[src/rtl/player_tick_sequencer_pkg.sv]
// Shared types and constants for the player tick sequencer.
// State encoding, collision flag bit positions, default parameters.
package player_tick_sequencer_pkg;

  localparam logic [2:0] ST_IDLE = 3'd0;
  localparam logic [2:0] ST_REQ  = 3'd1;
  localparam logic [2:0] ST_WAIT = 3'd2;
  localparam logic [2:0] ST_STEP = 3'd3;
  localparam logic [2:0] ST_DONE = 3'd4;

  typedef enum logic [2:0] {
    S_IDLE = ST_IDLE,
    S_REQ  = ST_REQ,
    S_WAIT = ST_WAIT,
    S_STEP = ST_STEP,
    S_DONE = ST_DONE
  } state_e;

  localparam int COL_LEFT  = 0;
  localparam int COL_BOT   = 1;
  localparam int COL_RIGHT = 2;
  localparam int COL_TOP   = 3;

  localparam int FRAME_DIV_DEF   = 1;
  localparam int COL_TIMEOUT_DEF = 64;
  localparam int CNT_W_DEF       = 7;

endpackage

[src/rtl/player_tick_sequencer_edge_latch.sv]
// Rising-edge detector with a sticky set/clear latch.
// A new edge in the clearing cycle wins, so no press is lost.
module player_tick_sequencer_edge_latch (
  input  logic clk,
  input  logic reset_n,
  input  logic d_i,
  input  logic clr_i,
  output logic q_o
);

  logic prev_q;
  logic lat_q;
  logic lat_d;
  logic rise;

  assign rise  = d_i & ~prev_q;
  assign lat_d = rise | (lat_q & ~clr_i);
  assign q_o   = lat_q;

  // previous-level register and latch state
  always_ff @(posedge clk or negedge reset_n) begin
    if (!reset_n) begin
      prev_q <= 1'b0;
      lat_q  <= 1'b0;
    end else begin
      prev_q <= d_i;
      lat_q  <= lat_d;
    end
  end

endmodule

[src/rtl/player_tick_sequencer.sv]
// Frame-rate scheduler for the player physics step.
// Optional SINGLE_STEP_EN adds step_btn for stepping while paused.
module player_tick_sequencer
  import player_tick_sequencer_pkg::*;
#(
  parameter int FRAME_DIV   = FRAME_DIV_DEF,
  parameter int COL_TIMEOUT = COL_TIMEOUT_DEF,
  parameter int CNT_W       = CNT_W_DEF
) (
  input  logic       clk,
  input  logic       reset_n,
  input  logic       frame_start,
  input  logic       jump_btn,
  input  logic       pause,
`ifdef SINGLE_STEP_EN
  input  logic       step_btn,
`endif
  output logic       col_req,
  input  logic       col_ack,
  input  logic [3:0] col_result,
  output logic       sim_step,
  output logic       jump_r,
  output logic [3:0] player_col,
  output logic       busy,
  output logic       overrun,
  output logic       col_timeout
);

  localparam logic [3:0] DIV_LAST =
    4'(FRAME_DIV - 1);
  localparam logic [CNT_W-1:0] CNT_LAST =
    CNT_W'(COL_TIMEOUT - 1);

  state_e           state_q, state_d;
  logic [3:0]       div_q, div_d;
  logic [CNT_W-1:0] cnt_q, cnt_d;
  logic [3:0]       pcol_q, pcol_d;
  logic             ovr_q, ovr_d;
  logic             cto_q, cto_d;
  logic             jump_lat;
  logic             start;

  player_tick_sequencer_edge_latch u_jump (
    .clk     (clk),
    .reset_n (reset_n),
    .d_i     (jump_btn),
    .clr_i   (sim_step),
    .q_o     (jump_lat)
  );

  // state and datapath registers
  always_ff @(posedge clk or negedge reset_n) begin
    if (!reset_n) begin
      state_q <= S_IDLE;
      div_q   <= '0;
      cnt_q   <= '0;
      pcol_q  <= '0;
      ovr_q   <= 1'b0;
      cto_q   <= 1'b0;
    end else begin
      state_q <= state_d;
      div_q   <= div_d;
      cnt_q   <= cnt_d;
      pcol_q  <= pcol_d;
      ovr_q   <= ovr_d;
      cto_q   <= cto_d;
    end
  end

  // next-state, divider, timeout and state-decoded outputs
  always_comb begin
    state_d  = state_q;
    div_d    = div_q;
    cnt_d    = cnt_q;
    pcol_d   = pcol_q;
    ovr_d    = ovr_q;
    cto_d    = cto_q;
    start    = 1'b0;
    col_req  = 1'b0;
    sim_step = 1'b0;
    jump_r   = 1'b0;

    if (state_q != S_IDLE && frame_start)
      ovr_d = 1'b1;

    case (state_q)
      S_IDLE: begin
        if (!pause && frame_start) begin
          if (div_q == DIV_LAST) begin
            start = 1'b1;
            div_d = '0;
          end else begin
            div_d = div_q + 4'd1;
          end
        end
`ifdef SINGLE_STEP_EN
        if (pause && step_btn)
          start = 1'b1;
`endif
        if (start)
          state_d = S_REQ;
      end
      S_REQ: begin
        col_req = 1'b1;
        cnt_d   = '0;
        state_d = S_WAIT;
      end
      S_WAIT: begin
        col_req = 1'b1;
        if (col_ack) begin
          pcol_d  = col_result;
          state_d = S_STEP;
        end else if (cnt_q == CNT_LAST) begin
          pcol_d  = '0;
          cto_d   = 1'b1;
          state_d = S_STEP;
        end else begin
          cnt_d = cnt_q + 1'b1;
        end
      end
      S_STEP: begin
        sim_step = 1'b1;
        jump_r   = jump_lat;
        pcol_d   = '0;
        state_d  = S_DONE;
      end
      S_DONE: begin
        state_d = S_IDLE;
      end
      default: begin
        state_d = S_IDLE;
      end
    endcase
  end

  assign busy        = (state_q != S_IDLE);
  assign player_col  = pcol_q;
  assign overrun     = ovr_q;
  assign col_timeout = cto_q;

endmodule

[config.mk]
export PLATFORM = asap7
export DESIGN_NAME = player_tick_sequencer
export DESIGN_NICKNAME = d
export VERILOG_FILES = /design/src/rtl/player_tick_sequencer_pkg.sv /design/src/rtl/player_tick_sequencer_edge_latch.sv /design/src/rtl/player_tick_sequencer.sv
export SDC_FILE = /design/constraint.sdc
export NUM_CORES = 1
export LEC_CHECK = 0
export BUFFER_PORTS_ARGS = -buffer_cell BUFx2_ASAP7_75t_R
export CAP_MARGIN = 20
export CORE_UTILIZATION = 54
export CORNER = TC
export CTS_CLUSTER_DIAMETER = 50
export DETAILED_ROUTE_END_ITERATION = 8
export PLACE_DENSITY = 0.77
export SLEW_MARGIN = 10
export SYNTH_ARGS = -nofsm -noshare
export SYNTH_HDL_FRONTEND = slang
export SYNTH_HIERARCHICAL = 1
export SYNTH_MINIMUM_KEEP_SIZE = 0
export SYNTH_SLANG_ARGS = --single-unit
[constraint.sdc]
# times in ps, capacitances in fF
create_clock -name clk -period 718 [get_ports clk]
set_input_delay 35.9 -clock clk [delete_from_list [all_inputs] [get_ports clk]]
set_output_delay 35.9 -clock clk [all_outputs]
set_load 2 [all_outputs]
[asap7_excerpts/config.mk]
# From asap7/config.mk (excerpt)
# A value set with ?= is a default, which the design's own settings replace.
export DONT_USE_CELLS          = *x1p*_ASAP7* *xp*_ASAP7*
export DONT_USE_CELLS          += SDF* ICG*
export IO_PLACER_H             ?= M4
export IO_PLACER_V             ?= M5
export PLACE_DENSITY ?= 0.60
export MIN_ROUTING_LAYER       ?= M2
export MIN_CLK_ROUTING_LAYER   ?= M4
export MAX_ROUTING_LAYER       ?= M7
[asap7_excerpts/tech.lef]
# From asap7/lef/asap7_tech_1x_201209.lef (excerpt)
LAYER M2
  TYPE ROUTING ;
  DIRECTION HORIZONTAL ;
  WIDTH 0.018 ;
  PITCH 0.045 0.036 ;
END M2
LAYER M3
  TYPE ROUTING ;
  DIRECTION VERTICAL ;
  PITCH 0.036 ;
  WIDTH 0.018 ;
END M3
LAYER M4
  TYPE ROUTING ;
  DIRECTION HORIZONTAL ;
  PITCH 0.048 ;
  WIDTH 0.024 ;
END M4
LAYER M5
  TYPE ROUTING ;
  DIRECTION VERTICAL ;
  PITCH 0.048 ;
  WIDTH 0.024 ;
END M5
LAYER M6
  TYPE ROUTING ;
  DIRECTION HORIZONTAL ;
  PITCH 0.064 ;
  WIDTH 0.032 ;
END M6
LAYER M7
  TYPE ROUTING ;
  DIRECTION VERTICAL ;
  PITCH 0.064 ;
  WIDTH 0.032 ;
  TYPE ROUTING ;
  DIRECTION VERTICAL ;
END M7
# From asap7/lef/asap7sc7p5t_28_R_1x_220121a.lef (excerpt)
SITE asap7sc7p5t
  CLASS CORE ;
  SIZE 0.054 BY 0.270 ;
END asap7sc7p5t
[asap7_excerpts/setRC.tcl]
# From asap7/setRC.tcl (excerpt)
# Resistance in kohm and capacitance in fF, per um of wire. Final timing uses extracted values instead.
set_layer_rc -layer M2 -resistance 4.62311E-02 -capacitance 1.84542E-01
set_layer_rc -layer M3 -resistance 3.63251E-02 -capacitance 1.53955E-01
set_layer_rc -layer M4 -resistance 2.03083E-02 -capacitance 1.89434E-01
set_layer_rc -layer M5 -resistance 1.93005E-02 -capacitance 1.71593E-01
set_layer_rc -layer M6 -resistance 1.18619E-02 -capacitance 1.76146E-01
set_layer_rc -layer M7 -resistance 1.25311E-02 -capacitance 1.47030E-01
set_wire_rc -signal -resistance 3.23151E-02 -capacitance 1.73323E-01
set_wire_rc -clock -resistance 5.13971E-02 -capacitance 1.44549E-01
[asap7_excerpts/cells.lib]
/* An excerpt, not the whole library; the values are those that the flow read. It holds, for a
   selection of cell families, the type with the most instances after synthesis (run 1). Some cells
   of the worst setup path after layout (run 1) are included. Some of that path's arcs have their
   delay table, with only the index points near the path's slews and loads. Units and nominal
   conditions, the same in each file, are given once. Other cells, attributes and tables are
   omitted. */
/* asap7/lib/NLDM/asap7sc7p5t_AO_RVT_TT_nldm_211120.lib.gz */
library (asap7sc7p5t_AO_RVT_TT_nldm_211120) {
  delay_model : table_lookup;
  capacitive_load_unit (1,ff);
  leakage_power_unit : "1pW";
  time_unit : "1ps";
  voltage_unit : "1V";
  nom_temperature : 25;
  nom_voltage : 0.7;
  operating_conditions (PVT_0P7V_25C) {
    process : 1;
    temperature : 25;
    voltage : 0.7;
  }
  cell (AO21x1_ASAP7_75t_R) {
    area : 0.08748;
    leakage_power () {
      value : 121.333;
    }
    pin (Y) {
      direction : output;
      function : "(A1 * A2) + (B)";
    }
    pin (A1) {
      direction : input;
      capacitance : 0.556025;
    }
    pin (A2) {
      direction : input;
      capacitance : 0.57002;
    }
    pin (B) {
      direction : input;
      capacitance : 0.570737;
    }
  }
}
/* asap7/lib/NLDM/asap7sc7p5t_INVBUF_RVT_TT_nldm_220122.lib.gz */
library (asap7sc7p5t_INVBUF_RVT_TT_nldm_211120) {
  lu_table_template (delay_template_7x7_x1) {
    variable_1 : input_net_transition;
    variable_2 : total_output_net_capacitance;
  }
  cell (BUFx2_ASAP7_75t_R) {
    area : 0.0729;
    pin (Y) {
      direction : output;
      function : "A";
      timing () {
        related_pin : "A";
        timing_sense : positive_unate;
        timing_type : combinational;
        cell_fall (delay_template_7x7_x1) {
          index_1 ("10, 20, 40");
          index_2 ("1.44, 2.88");
          values ( \
            "20.1543, 23.2247", \
            "23.8343, 26.8191", \
            "30.2713, 33.4216" \
          );
        }
      }
    }
    pin (A) {
      direction : input;
      capacitance : 0.534279;
    }
  }
  cell (INVx1_ASAP7_75t_R) {
    area : 0.04374;
    leakage_power () {
      value : 51.1588;
    }
    pin (Y) {
      direction : output;
      function : "!A";
      timing () {
        related_pin : "A";
        timing_sense : negative_unate;
        timing_type : combinational;
        cell_rise (delay_template_7x7_x1) {
          index_1 ("10, 20, 40, 80");
          index_2 ("2.88, 5.76");
          values ( \
            "17.3129, 28.738", \
            "21.1646, 32.4575", \
            "28.2361, 39.9619", \
            "38.7407, 54.3196" \
          );
        }
      }
    }
    pin (A) {
      direction : input;
      capacitance : 0.619928;
    }
  }
}
/* asap7/lib/NLDM/asap7sc7p5t_OA_RVT_TT_nldm_211120.lib.gz */
library (asap7sc7p5t_OA_RVT_TT_nldm_211120) {
  cell (OAI21x1_ASAP7_75t_R) {
    area : 0.11664;
    leakage_power () {
      value : 140.085;
    }
    pin (Y) {
      direction : output;
      function : "(!A1 * !A2) + (!B)";
    }
    pin (A1) {
      direction : input;
      capacitance : 1.1124;
    }
    pin (A2) {
      direction : input;
      capacitance : 0.952497;
    }
    pin (B) {
      direction : input;
      capacitance : 1.25069;
    }
  }
}
/* asap7/lib/NLDM/asap7sc7p5t_SEQ_RVT_TT_nldm_220123.lib */
library (asap7sc7p5t_SEQ_RVT_TT_nldm_220123) {
  lu_table_template (delay_template_7x7) {
    variable_1 : input_net_transition;
    variable_2 : total_output_net_capacitance;
  }
  cell (DFFASRHQNx1_ASAP7_75t_R) {
    area : 0.37908;
    leakage_power () {
      value : 288.555;
    }
    pin (QN) {
      direction : output;
      function : "IQN";
      timing () {
        related_pin : "CLK";
        timing_sense : non_unate;
        timing_type : rising_edge;
        cell_fall (delay_template_7x7) {
          index_1 ("10, 20, 40");
          index_2 ("2.88, 5.76, 11.52");
          values ( \
            "68.9454, 82.3745, 103.994", \
            "72.3062, 85.7377, 107.359", \
            "77.9739, 91.4094, 113.046" \
          );
        }
      }
    }
    pin (CLK) {
      direction : input;
      capacitance : 0.462899;
    }
    pin (D) {
      direction : input;
      capacitance : 0.561679;
    }
    pin (RESETN) {
      direction : input;
      capacitance : 0.73979;
    }
    pin (SETN) {
      direction : input;
      capacitance : 1.07945;
    }
    ff (IQN,IQNN) {
      clear : "!SETN";
      clocked_on : "CLK";
      next_state : "!D";
      preset : "!RESETN";
    }
  }
}
/* asap7/lib/NLDM/asap7sc7p5t_SIMPLE_RVT_TT_nldm_211120.lib.gz */
library (asap7sc7p5t_SIMPLE_RVT_TT_nldm_211120) {
  lu_table_template (delay_template_7x7_x1) {
    variable_1 : input_net_transition;
    variable_2 : total_output_net_capacitance;
  }
  cell (AND2x2_ASAP7_75t_R) {
    area : 0.08748;
    pin (Y) {
      direction : output;
      function : "(A * B)";
      timing () {
        related_pin : "A";
        timing_sense : positive_unate;
        timing_type : combinational;
        cell_fall (delay_template_7x7_x1) {
          index_1 ("40, 80");
          index_2 ("1.44, 2.88");
          values ( \
            "32.0602, 35.2617", \
            "42.0096, 45.4473" \
          );
        }
      }
      timing () {
        related_pin : "B";
        timing_sense : positive_unate;
        timing_type : combinational;
        cell_fall (delay_template_7x7_x1) {
          index_1 ("10, 20");
          index_2 ("5.76, 11.52, 23.04");
          values ( \
            "29.1045, 38.8141, 57.6798", \
            "32.7735, 42.4365, 61.305" \
          );
        }
      }
    }
    pin (A) {
      direction : input;
      capacitance : 0.483326;
    }
    pin (B) {
      direction : input;
      capacitance : 0.526322;
    }
  }
  cell (AND4x1_ASAP7_75t_R) {
    area : 0.10206;
    leakage_power () {
      value : 92.1278;
    }
    pin (Y) {
      direction : output;
      function : "(A * B * C * D)";
    }
    pin (A) {
      direction : input;
      capacitance : 0.59462;
    }
    pin (B) {
      direction : input;
      capacitance : 0.552521;
    }
    pin (C) {
      direction : input;
      capacitance : 0.549304;
    }
    pin (D) {
      direction : input;
      capacitance : 0.567779;
    }
  }
  cell (NAND2x1_ASAP7_75t_R) {
    area : 0.08748;
    pin (Y) {
      direction : output;
      function : "(!A) + (!B)";
      timing () {
        related_pin : "A";
        timing_sense : negative_unate;
        timing_type : combinational;
        cell_fall (delay_template_7x7_x1) {
          index_1 ("10, 20, 40");
          index_2 ("0.72, 1.44, 2.88");
          values ( \
            "8.81233, 10.9406, 15.108", \
            "10.6367, 13.1409, 17.5877", \
            "13.2224, 16.3091, 21.5071" \
          );
        }
      }
    }
    pin (A) {
      direction : input;
      capacitance : 0.990183;
    }
    pin (B) {
      direction : input;
      capacitance : 0.990331;
    }
  }
}
# The excerpt's cells in the synthesized netlist (run 1)
# synth_cells_by_type
cell_type,n,total_area_um2
DFFASRHQNx1,22,8.340
INVx1,22,0.962
AND4x1,7,0.714
OAI21x1,6,0.700
AO21x1,6,0.525
AND2x2,5,0.437
NAND2x1,5,0.437
BUFx2,2,0.146
other types (24),43,4.943
all cells,118,17.204

# Worst setup path after layout (run 1), arc by arc
# Loads are pin plus wire capacitance. Wire resistance can move a delay away from a plain table lookup.
# layout_path_start
kind,register -> output
launch_clk_at_ps,46.0
# layout_arcs
cell_type,arc,edges,wire_delay_in_ps,input_transition_ps,load_cap_fF,cell_delay_ps,out_arrival_ps
DFFASRHQNx1,CLK -> QN,rise -> fall,0.0,35.1,7.28,95.4,141.4
AND2x2,A -> Y,fall -> fall,0.6,68.7,1.86,40.1,182.2
AND2x2,B -> Y,fall -> fall,0.1,13.4,6.21,30.8,213.1
INVx1,A -> Y,fall -> rise,0.5,27.1,3.41,25.7,239.3
NAND2x1,A -> Y,rise -> fall,0.2,35.8,0.60,12.2,251.6
BUFx2,A -> Y,fall -> fall,0.0,12.0,2.15,22.3,274.0
# layout_capture
t_arrival_ps,274.2
required_time_ps,682.1
slack_ps,407.9

==> metrics.log, run 1 <==
INFO  metric drc_errors = 0
INFO  metric final_net_count = 171
INFO  metric yosysWarningCount = 33
INFO  metric io-pin-count = 20
INFO  metric area_inside_the_core_boundary = 30.33 µm²
INFO  metric post_cts.resized_instances = 0
INFO  metric worst_setup_path_start_kind = register
INFO  metric vias_per_cell = 5.865
INFO  metric root_buffer = BUFx2_ASAP7_75t_R
INFO  metric synth.yosys.seq_area_share = 48.47%
INFO  metric ctsHtreeMaxLevel = 1
INFO  metric cts_inserted_buffers = 3
INFO  metric synth-seq-cells = 22
INFO  metric highest_net_fanout_along_the_worst_path = 9
INFO  metric width_of_the_die = 7.644 µm
INFO  metric yosys-top-cells-area = DFFASRHQNx1_ASAP7_75t_R 48%, INVx1_ASAP7_75t_R 5.6%, AND4x1_ASAP7_75t_R 4.2%
INFO  metric die_height = 7.644 µm
INFO  metric total_leakage_power = 0.01324 µW
INFO  metric grt_overflow_total = 0
INFO  metric critical_path_class = register to primary output
INFO  metric arrival = 274 ps
INFO  metric period_share = 43.18%
INFO  metric die_area = 58.43 µm²
INFO  metric synthCells = 118
INFO  metric maximum_number_of_pins_on_one_net_before_global_route_repair = 23
INFO  metric dp_hpwl = 232.4 µm
INFO  metric rows = 20
INFO  metric worst_hold_slack = 8.594 ps
INFO  metric clk-insertion-delay-late = 47 ps
INFO  metric timing.final.max_slew_violations = 0
INFO  metric detail_route.wl_per_cell = 1.455 µm
INFO  metric post_synth.cell_area_avg = 0.1458 µm²
INFO  metric io_buffers = 19
INFO  metric routed_wl = 291 µm
INFO  metric grt_pass1_vias = 1063
INFO  metric finalSetupTns = 0 ps
INFO  metric drtAntennaViolNets = 0
INFO  metric multiInputGateArea = 7.363 µm²
INFO  metric powerDensity = 7026 mW/mm²
INFO  metric synth_largest_type_area_fraction = 48.47%
INFO  metric grt_use_total = 6.424%
INFO  metric cts.clk_slew.worst_paths = 35 ps
INFO  metric drtPass1Iterations = 2
INFO  metric insertedDiodeCount = 0
INFO  metric required = 682 ps
INFO  metric outcome = finished, final reports clean
INFO  metric synth_top_area_cell = DFFASRHQNx1_ASAP7_75t_R
INFO  metric final_hold_viol_count = 0
INFO  metric start_util = 56.73%
INFO  metric worstHoldPathType = input port to register
INFO  metric cts.sinks = 22
INFO  metric place_worst_setup_slack = 453.8 ps
INFO  metric netlist_top_cells_count = 22 x DFFASRHQNx1_ASAP7_75t_R, 22 x INVx1_ASAP7_75t_R, 7 x AND4x1_ASAP7_75t_R
INFO  metric critPathCaptureType = primary output
INFO  metric dominant_register_cell_in_the_synthesized_netlist = DFFASRHQNx1_ASAP7_75t_R
INFO  metric irDropWorstVdd = 3726 µV
INFO  metric cts_max_path_buffers = 2
INFO  metric area.growth.synth_to_final = 21.27%
INFO  metric synthesis.area = 17.20 µm²
INFO  metric yosysUniqueCellTypes = 32
INFO  metric timing_worst_slew_pin_value = 92.49 ps
INFO  metric grt_setup_unrepaired = false
INFO  metric fraction_of_layout_cells_with_a_size_suffix_above_1 = 29.38%
INFO  metric fin_crit = 310.1 ps
INFO  metric filler_cells_inserted = 167
INFO  metric timing.slew.headroom = 71.10%
INFO  metric global_route_wire_length_before_repair = 477 µm
INFO  metric finalWeightedCongestion = 0.4864
INFO  metric fraction_of_registers_with_async_set_or_reset_after_synthesis = 100.0%
INFO  metric area_occupied_by_registers = 8.340 µm²
INFO  metric cts_tree = built
INFO  metric drt_first_iter_violations = 27
INFO  metric finalSetupViolations = 0
INFO  metric fin_skew = 4.867 ps
INFO  metric maxCapViolCount = 0
INFO  metric total_via_count_after_detailed_routing = 1173
INFO  metric fmax = 3225 MHz
INFO  metric final_critical_path_setup_slack = 407.9 ps
-- critical path, stage by stage, from the launching register on --
cell and delay (ps):
DFFASRHQNx1_ASAP7_75t_R 95, AND2x2_ASAP7_75t_R 40, AND2x2_ASAP7_75t_R 31, INVx1_ASAP7_75t_R 26
NAND2x1_ASAP7_75t_R 12, BUFx2_ASAP7_75t_R 22
-- sequential cells by signal (all words and copies together) (netlist names) --
signal / count
u_jump/prev_q: 1
col_timeout: 1
u_jump/q_o: 1
cnt_q: 7
state_q: 3
player_col: 4
div_q: 4
overrun: 1
-- layer usage --
| metal | wire length (µm) | vias to the layer above | share of wire (%) | track usage [%] |
|---|---|---|---|---|
| M7 | 0 | - | 0 | 0 |
| M6 | 0 | 0 | 0 | 0 |
| M5 | 14 | 0 | 4.8 | 2.309 |
| M4 | 27 | 17 | 9.3 | 1.979 |
| M3 | 152 | 66 | 52 | 14.24 |
| M2 | 97 | 627 | 33 | 12.72 |
| M1 | - | 463 | - | - |
-- kinds of logic after synthesis --
group	count (synthesis)	synth area share, %
xor+xnor	3	2.797
simple gates	39	23.05
buf+inv	27	8.220
other cells	2	0.5085
compound gates	25	16.95
flops	22	48.47
-- where the power goes --
| group | leakage, µW | switching [µW] | internal [µW] |
|---|---|---|---|
| Combinational | 0.00913 | 34.2 | 30.2 |
| Sequential | 0.00367 | 14.4 | 48.2 |
| Clock | 0.000443 | 10.6 | 8.99 |
| Total | 0.0132 | 59.2 | 87.4 |
-- placed cells by master, fill, tap and decap left out --
cell type                synthesis  final
OA211x2_ASAP7_75t_R              2      2
OR2x2_ASAP7_75t_R                1      1
OR4x1_ASAP7_75t_R                4      4
NOR3x2_ASAP7_75t_R               1      1
OA21x2_ASAP7_75t_R               3      3
XNOR2x2_ASAP7_75t_R              1      1
OR5x1_ASAP7_75t_R                2      2
NOR2x1_ASAP7_75t_R               2      2
OA33x2_ASAP7_75t_R               1      1
AO22x2_ASAP7_75t_R               1      1
OAI21x1_ASAP7_75t_R              6      6
OR3x1_ASAP7_75t_R                4      4
BUFx8_ASAP7_75t_R                0      1
AND4x1_ASAP7_75t_R               7      7
AOI21x1_ASAP7_75t_R              3      3
XOR2x2_ASAP7_75t_R               2      2
AO21x1_ASAP7_75t_R               6      6
AND3x1_ASAP7_75t_R               5      5
AO221x1_ASAP7_75t_R              1      1
BUFx2_ASAP7_75t_R                2     25
INVx1_ASAP7_75t_R               22     22
OR3x2_ASAP7_75t_R                1      1
NAND3x1_ASAP7_75t_R              1      1
DFFASRHQNx1_ASAP7_75t_R         22     22
OA31x2_ASAP7_75t_R               1      1
OR5x2_ASAP7_75t_R                1      1
TIEHIx1_ASAP7_75t_R              2     22
AND2x2_ASAP7_75t_R               5      5
OAI22x1_ASAP7_75t_R              1      1
NAND2x1_ASAP7_75t_R              5      5
INVx3_ASAP7_75t_R                1      1
-- stage by stage --
step / total power, µW / std cells / util [%] / cell area (µm²)
2_1_floorplan: 116.4 / 138 / - / 18.08
3_3_place_gp: 126.3 / 193 / 66.78 / 20.25
3_5_place_dp: 127.9 / 193 / 66.78 / 20.25
4_1_cts: 147.1 / 199 / 68.56 / 20.79
5_1_grt: 152.4 / 200 / 68.80 / 20.86
6_report: 146.6 / 200 / 68.80 / 20.86
-- final cells by class --
type	instances	share of cell area [%]
clock buffer	4	1.887
inverter	23	4.962
multi-input combinational	67	35.29
sequential	22	39.97
tap	40	5.590
tie	22	4.612
timing repair buffer	22	7.687
-- path summary, 6_finish.rpt --
path                             startpoint       endpoint  slack (ps)  depth (start not counted)
worst min register to register  col_timeout    col_timeout          56                          1
worst max-delay path             state_q[0]        col_req         408                          5
max in group asynchronous           reset_n  player_col[0]         682                          2
worst min-delay path            frame_start        overrun           9                          2
worst max register to register     cnt_q[2]       cnt_q[1]         450                          4
min in group asynchronous           reset_n       cnt_q[0]           9                          2
-- timing repair --
action,CTS,global route
endpoints found under the hold margin,23,1
hold buffers,2,1
setup buffers,0,0
Note: power is estimated with default switching activity, not from simulation.
==> inputs of run 2 (changes only) <==
--- a/config.mk
+++ b/config.mk
@@ -5,6 +5,7 @@
 export SDC_FILE = /design/constraint.sdc
 export NUM_CORES = 1
 export LEC_CHECK = 0
+export ABC_AREA = 1
 export BUFFER_PORTS_ARGS = -buffer_cell BUFx2_ASAP7_75t_R
 export CAP_MARGIN = 20
 export CORE_UTILIZATION = 54
==> constraint.sdc (replaced) <==
# times in ps, capacitances in fF
create_clock -name clk -period 300 [get_ports clk]
set_input_delay 15 -clock clk [delete_from_list [all_inputs] [get_ports clk]]
set_output_delay 15 -clock clk [all_outputs]
set_load 2 [all_outputs]
==> run 2 against run 1 <==
- global-route usage is 0.31 points higher
- flip-flop and latch count stayed put
- highest routed layer unchanged
- power increased by 140%
- clock power is 140% higher
- hold slack worse by 5.7 ps
- critical path type is now register to register
- wire length increased by 2.1%
- setup slack got worse by 380 ps
- die area grew 3.2%
- non-clock buffer count rose by 11
- critical path depth rose by 1
- register-to-register slack worse by 420 ps
==> metrics.log, run 2 <==
INFO  metric layout.cells.most_common = BUFx2_ASAP7_75t_R
INFO  metric fin_crit = 270.9 ps
INFO  metric dp_hpwl = 233.9 µm (+0.65%)
INFO  metric clk-insertion-delay-late = 48 ps (about the same)
INFO  metric r2r_setup_slack = 29 ps (-421 ps)
INFO  metric io-pin-count = 20 (unchanged)
INFO  metric drt_first_iter_violations = 19 (-30%)
INFO  metric synthesis.area = 17.96 µm² (+4.4%)
INFO  metric yosys-top-cells-area = DFFASRHQNx1_ASAP7_75t_R 46%, NAND2x1_ASAP7_75t_R 8.3%, NOR2x1_ASAP7_75t_R 7.3%
INFO  metric wl_m4 = 25 µm (-7.4%)
INFO  metric worst_setup_path_start_kind = register
INFO  metric worstHoldPathType = input port to async pin
INFO  metric synthCells = 128 (+8.5%)
INFO  metric outcome = finished, final reports clean
INFO  metric use_m4 = 2.311% (+0.33 points)
INFO  metric area_inside_the_core_boundary = 32.46 µm² (+7.0%)
INFO  metric grt_overflow_total = 0 (unchanged)
INFO  metric global_route_wire_length_before_repair = 518 µm (+8.6%)
INFO  metric io_buffers = 19 (unchanged)
INFO  metric drc_errors = 0 (unchanged)
INFO  metric grt_pass1_vias = 1225 (+15%)
INFO  metric final_hold_viol_count = 0 (unchanged)
INFO  metric m3_global_route_usage = 14.01% (-0.23 points)
INFO  metric cells_on_worst_reg2reg_path = 6 (+2)
INFO  metric start_util = 55.35% (-1.4 points)
INFO  metric cts_max_path_buffers = 2 (unchanged)
INFO  metric cts_inserted_buffers = 3 (unchanged)
INFO  metric insertedDiodeCount = 0 (unchanged)
INFO  metric vias_per_cell = 5.317 (-9.3%)
INFO  metric netlist_top_cells_count = 24 x INVx1_ASAP7_75t_R, 22 x DFFASRHQNx1_ASAP7_75t_R, 17 x NAND2x1_ASAP7_75t_R
INFO  metric finish.cell_count_without_fillers = 227 (+14%)
INFO  metric root_buffer = BUFx2_ASAP7_75t_R
INFO  metric grt_use_m2 = 14.17% (+1.5 points)
INFO  metric timing.slew.headroom = 67.46% (-3.6 points)
INFO  metric drtAntennaViolNets = 0 (unchanged)
INFO  metric rows = 21 (+5.0%)
INFO  metric die_area = 60.33 µm² (+3.2%)
INFO  metric fin_skew = 4.788 ps (-0.07916 ps)
INFO  metric grt_setup_unrepaired = false
INFO  metric fraction_of_layout_cells_with_a_size_suffix_above_1 = 27.03% (-2.3 points)
INFO  metric timing_worst_slew_pin_value = 104.1 ps (+11.63 ps)
INFO  metric cts.clk_slew.worst_paths = 38 ps (+3 ps)
INFO  metric width_of_the_die = 7.767 µm (+1.6%)
INFO  metric maxCapViolCount = 0 (unchanged)
INFO  metric m2_routed_length = 106 µm (+9.3%)
INFO  metric highest_net_fanout_along_the_worst_path = 10 (+1)
INFO  metric number_of_instances_in_the_placed_design = 211 (+9.3%)
INFO  metric yosys.cell_count.top_type = INVx1_ASAP7_75t_R
INFO  metric detail_route.wl_per_cell = 1.308 µm (-10%)
INFO  metric irDropWorstVdd = 8375 µV (+120%)
INFO  metric fmax = 3691 MHz
INFO  metric drtPass1Iterations = 2 (unchanged)
INFO  metric arrival = 302 ps (+28 ps)
INFO  metric fraction_of_registers_with_async_set_or_reset_after_synthesis = 100.0% (unchanged)
INFO  metric finalSetupTns = 0 ps (unchanged)
INFO  metric maximum_number_of_pins_on_one_net_before_global_route_repair = 23 (unchanged)
INFO  metric wl_m3 = 152 µm (unchanged)
INFO  metric powerDensity = 15590 mW/mm² (+120%)
INFO  metric cts_tree = built
INFO  metric yosysWarningCount = 33 (unchanged)
INFO  metric max_reg_flops = 7 (unchanged)
INFO  metric grt_use_total = 6.738% (+0.31 points)
INFO  metric gr-max-usage-layer = M2
INFO  metric die_height = 7.767 µm (+1.6%)
INFO  metric post_synth.cell_area_avg = 0.1403 µm² (-3.7%)
INFO  metric required = 331 ps (-351 ps)
INFO  metric timing.final.max_slew_violations = 0 (unchanged)
INFO  metric critical_path_class = register to register
INFO  metric final_cell_mix = 34 x BUFx2_ASAP7_75t_R, 24 x INVx1_ASAP7_75t_R, 22 x DFFASRHQNx1_ASAP7_75t_R, 22 x TIEHIx1_ASAP7_75t_R, 17 x NAND2x1_ASAP7_75t_R
INFO  metric synth.yosys.seq_area_share = 46.43% (-2.0 points)
INFO  metric total_leakage_power = 0.01482 µW (+12%)
INFO  metric finalSetupViolations = 0 (unchanged)
INFO  metric area.growth.synth_to_final = 27.43%
INFO  metric critPathCaptureType = register
INFO  metric synth_largest_type_area_fraction = 46.43% (-2.0 points)
INFO  metric synth_top_area_cell = DFFASRHQNx1_ASAP7_75t_R
INFO  metric max_flop_register = cnt_q
INFO  metric routed_wl = 297 µm (+2.1%)
INFO  metric synth-seq-cells = 22 (unchanged)
INFO  metric dominant_register_cell_in_the_synthesized_netlist = DFFASRHQNx1_ASAP7_75t_R
INFO  metric period_share = 90.30%
INFO  metric total_via_count_after_detailed_routing = 1207 (+2.9%)
INFO  metric finalWeightedCongestion = 0.5224 (+7.4%)
INFO  metric yosysUniqueCellTypes = 21 (-34%)
INFO  metric ctsHtreeMaxLevel = 1 (unchanged)
INFO  metric final_net_count = 196 (+15%)
INFO  metric cts.sinks = 22 (unchanged)
==> run 2: cell count changes after synthesis, moves of 4 or more <==
cell and change:
NOR2x1_ASAP7_75t_R +13, NAND2x1_ASAP7_75t_R +12, AND4x1_ASAP7_75t_R -6, NOR2x2_ASAP7_75t_R +4, OAI21x1_ASAP7_75t_R +4
==> run 2: cells by family (layout without fill, tap and decap cells) <==
group / after synthesis / in the layout / share of synthesized area (%)
compound gates: 24 / 24 / 14.85
buf+inv: 24 / 61 / 5.844
simple gates: 53 / 53 / 29.71
flops: 22 / 22 / 46.43
other cells: 2 / 22 / 0.4870
xor+xnor: 3 / 3 / 2.679
==> run 2: path summary, 6_finish.rpt <==
| check | from | endpoint |
|---|---|---|
| min | reset_n | player_col[0] |
| max in group asynchronous | reset_n | cnt_q[5] |
| max reg2reg | cnt_q[1] | cnt_q[5] |
| min reg2reg | player_col[0] | player_col[0] |
| max | cnt_q[1] | cnt_q[5] |
| min in group clk | col_result[3] | player_col[3] |
==> run 2: timing repair <==
action / in CTS / in global routing
hold buffers: 12 / 0
resized for setup: 0 / 0
endpoints found under the hold margin: 30 / 0
setup buffers: 0 / 0
==> run 2: per-stage QoR <==
stage,area (µm²),total power (µW),hold WS [ps],setup slack (ps),util (%)
floorplan,18.84,273.2,-6.163,48.95,-
global placement,21.62,306.1,24.15,38.29,66.62
detailed placement,21.62,310.0,24.15,33.05,66.62
CTS,22.89,358.9,3.523,27.63,70.53
global route,22.89,370.6,3.666,18.50,70.53
finish,22.89,356.9,2.893,29.10,70.53
==> run 2: critical path, cell delays in order, from the launching register on <==
cell and delay [ps]:
DFFASRHQNx1_ASAP7_75t_R 87, NOR2x2_ASAP7_75t_R 31, NAND2x2_ASAP7_75t_R 25, NOR2x2_ASAP7_75t_R 16, OAI21x1_ASAP7_75t_R 53, AOI21x1_ASAP7_75t_R 27, NOR2x2_ASAP7_75t_R 12
==> run 2: where the power goes <==
part	switching [µW]	total, µW	leakage, µW	internal (µW)
registers	31.1	141	0.00359	109
clock network	26.2	47.7	0.000443	21.5
logic	101	169	0.0108	67.2
==> run 2: cell type report <==
cell class | count | area (µm²)
timing repair buffer | 33 | 2.435
inverter | 24 | 1.050
tie | 22 | 0.9623
sequential | 22 | 8.340
fill | 173 | 9.564
multi-input combinational | 80 | 8.486
tap | 42 | 1.225
clock buffer | 4 | 0.3937
==> run 2: routing by layer <==
metal	vias to the layer above	part of all wire, %
M1	491	-
M5	0	3.7
M3	63	51
M4	12	8.4
M7	-	0
M6	0	0
M2	641	36
==> inputs of run 3 (changes only) <==
--- a/config.mk
+++ b/config.mk
@@ -13,6 +13,7 @@
 export CTS_CLUSTER_DIAMETER = 50
 export DETAILED_ROUTE_END_ITERATION = 8
 export PLACE_DENSITY = 0.77
+export SETUP_SLACK_MARGIN = 50.0
 export SLEW_MARGIN = 10
 export SYNTH_ARGS = -nofsm -noshare
 export SYNTH_HDL_FRONTEND = slang
==> run 3 against run 2 <==
- clock-buffer cell count down 1
- fmax is 8.1% higher
- via count up 7.1%
- flip-flop and latch count stayed put
- critical endpoint is now col_req
- hold slack worse by 0.51 ps
- first-iteration DRC count is 84% lower
- clock power decreased by 18%
- design area is 7.5% higher
- non-clock buffer count grew 20
- largest cell class unchanged
==> metrics.log, run 3 (same netlist as run 2, synthesis figures left out) <==
INFO  metric outcome = finished, final reports clean
INFO  metric drtAntennaViolNets = 0 (unchanged)
INFO  metric crit_path_max_incr_delay = 69 ps (-18 ps)
INFO  metric timing.final.max_slew_violations = 0 (unchanged)
INFO  metric total_via_count_after_detailed_routing = 1293 (+7.1%)
INFO  metric grt_pass1_vias = 1187 (-3.1%)
INFO  metric max_flop_register = cnt_q
INFO  metric finish.cell_count_without_fillers = 247 (+8.8%)
INFO  metric grt_setup_unrepaired = true
INFO  metric wl_m3 = 154 µm (+1.3%)
INFO  metric worst_setup_path_start_kind = register
INFO  metric fin_skew = 4.669 ps (-0.1191 ps)
INFO  metric crit_path_frequent_cell = NAND2x1_ASAP7_75t_R
INFO  metric dpl-instance-area = 21.62 µm² (unchanged)
INFO  metric cts.sinks = 22 (unchanged)
INFO  metric detail_route.wl_per_cell = 1.186 µm (-9.3%)
INFO  metric width_of_the_die = 7.767 µm (unchanged)
INFO  metric worstHoldPathType = input port to async pin
INFO  metric critPathCaptureType = primary output
INFO  metric root_buffer = BUFx2_ASAP7_75t_R
INFO  metric rows = 21 (unchanged)
INFO  metric maxCapViolCount = 0 (unchanged)
INFO  metric io_buffers = 19 (unchanged)
INFO  metric number_of_instances_in_the_placed_design = 211 (unchanged)
INFO  metric finalSetupTns = 0 ps (unchanged)
INFO  metric grt_use_total = 6.181% (-0.56 points)
INFO  metric vias_per_cell = 5.235 (-1.5%)
INFO  metric ctsHtreeMaxLevel = 1 (unchanged)
INFO  metric cts_max_path_buffers = 2 (unchanged)
INFO  metric clk-insertion-delay-late = 48 ps (about the same)
INFO  metric cts.clk_slew.worst_paths = 39 ps (about the same)
INFO  metric highest_net_fanout_along_the_worst_path = 6 (-4)
INFO  metric die_area = 60.33 µm² (unchanged)
INFO  metric fin_crit = 250.6 ps (-20.27 ps)
INFO  metric dominant_delay_contributor_by_cell_family_on_the_critical_path = buffers and inverters
INFO  metric timing_worst_slew_pin_value = 97.09 ps (-7.037 ps)
INFO  metric cts_tree = built
INFO  metric final_cell_mix = 34 x BUFx2_ASAP7_75t_R, 24 x INVx1_ASAP7_75t_R, 22 x DFFASRHQNx1_ASAP7_75t_R, 22 x TIEHIx1_ASAP7_75t_R, 22 x BUFx3_ASAP7_75t_R
INFO  metric arrival = 236 ps (-67 ps)
INFO  metric max_reg_flops = 7 (unchanged)
INFO  metric finalSetupViolations = 0 (unchanged)
INFO  metric gr-max-usage-layer = M2
INFO  metric fmax = 3990 MHz (+8.1%)
INFO  metric fraction_of_layout_cells_with_a_size_suffix_above_1 = 35.12% (+8.1 points)
INFO  metric m2_routed_length = 108 µm (+1.9%)
INFO  metric grt_use_m2 = 13.63% (-0.55 points)
INFO  metric grt_overflow_total = 0 (unchanged)
INFO  metric insertedDiodeCount = 0 (unchanged)
INFO  metric cts_inserted_buffers = 3 (unchanged)
INFO  metric design_power_total = 398.3 µW (+12%)
INFO  metric finalWeightedCongestion = 0.5024 (-3.8%)
INFO  metric irDropWorstVdd = 10410 µV (+24%)
INFO  metric global_route_wire_length_before_repair = 490 µm (-5.4%)
INFO  metric area_inside_the_core_boundary = 32.46 µm² (unchanged)
INFO  metric maximum_number_of_pins_on_one_net_before_global_route_repair = 23 (unchanged)
INFO  metric drtPass1Iterations = 2 (unchanged)
INFO  metric timing.slew.headroom = 69.66% (+2.2 points)
INFO  metric timing.critical_path.buf_inv = 3 (+3)
INFO  metric powerDensity = 16180 mW/mm² (+3.8%)
INFO  metric required = 285 ps (-46 ps)
INFO  metric total_leakage_power = 0.01773 µW (+20%)
INFO  metric start_util = 55.35% (unchanged)
INFO  metric post-route-cell-area = 24.61 µm² (+7.5%)
INFO  metric wl_m4 = 20 µm (-20%)
INFO  metric period_share = 83.54% (-6.8 points)
INFO  metric final_net_count = 216 (+10%)
INFO  metric routed_wl = 293 µm (-1.3%)
INFO  metric area.growth.synth_to_final = 37.01%
INFO  metric drt_first_iter_violations = 3 (-16)
INFO  metric path_cells = INVx1 > NOR2x1 > NAND2x1 > BUFx3 > NAND2x1 > BUFx2
INFO  metric drc_errors = 0 (unchanged)
INFO  metric die_height = 7.767 µm (unchanged)
INFO  metric use_m4 = 1.891% (-0.42 points)
INFO  metric critical_path.slowest_cell = DFFASRHQNx1_ASAP7_75t_R
INFO  metric dp_hpwl = 217.5 µm (-7.0%)
INFO  metric worst_hold_slack = 2.387 ps (-0.5066 ps)
INFO  metric m3_global_route_usage = 12.98% (-1.0 points)
INFO  metric layout.cells.most_common = BUFx2_ASAP7_75t_R
INFO  metric io-pin-count = 20 (unchanged)
INFO  metric critical_path_class = register to primary output
INFO  metric final_hold_viol_count = 0 (unchanged)
run 3: per-stage QoR:
step | util (%) | setup slack, ps
after floorplan | - | 49.54
after global placement | 66.62 | 38.49
after detailed placement | 66.62 | 33.09
after CTS | 71.56 | 35.77
after global routing | 75.83 | 41.42
final | 75.83 | 49.37
run 3: worst paths after layout:
path | slack [ps] | endpoint | start | cells after the start
worst max-delay path | 49 | col_req | state_q[2] | 6
worst min-delay path | 2 | cnt_q[6] | reset_n | 3
worst max register to register | 50 | div_q[3] | state_q[2] | 8
worst min register to register | 54 | player_col[3] | player_col[3] | 1
max in group asynchronous | 270 | player_col[1] | reset_n | 3
min in group clk | 7 | player_col[0] | col_result[0] | 5
run 3: final cells by class:
class / instances / area [µm²]
tie: 22 / 0.9623
clock inverter: 1 / 0.07290
inverter: 24 / 1.050
fill: 175 / 7.844
clock buffer: 3 / 0.2187
tap: 42 / 1.225
sequential: 22 / 8.340
multi-input combinational: 80 / 8.558
timing repair buffer: 53 / 4.184
run 3: layer usage:
| metal | up-vias | part of all wire [%] |
|---|---|---|
| M3 | 53 | 53 |
| M7 | - | 0 |
| M1 | 531 | - |
| M5 | 0 | 3.4 |
| M4 | 14 | 6.8 |
| M2 | 695 | 37 |
| M6 | 0 | 0 |
run 3: worst reg2reg max path: stages (launching register included):
cell and delay, ps:
DFFASRHQNx1_ASAP7_75t_R 69, BUFx3_ASAP7_75t_R 24, BUFx3_ASAP7_75t_R 20, NAND2x2_ASAP7_75t_R 13
NOR2x1_ASAP7_75t_R 19, NAND2x1_ASAP7_75t_R 25, NOR2x1_ASAP7_75t_R 26, NAND2x1_ASAP7_75t_R 17
XOR2x2_ASAP7_75t_R 23
run 3: power breakdown:
| group | switching [µW] | internal (µW) | leakage [µW] |
|---|---|---|---|
| clock network | 27.1 | 11.8 | 0.000281 |
| registers | 26.9 | 109 | 0.00359 |
| logic | 117 | 106 | 0.0139 |
| total | 171 | 227 | 0.0177 |
run 3: timing repair:
item / CTS / global route
pin swaps: 2 / 1
endpoints found under the hold margin: 30 / 0
resized for setup: 0 / 2
hold buffers: 12 / 0
setup buffers: 5 / 15
setup endpoints to repair: 8 / 15
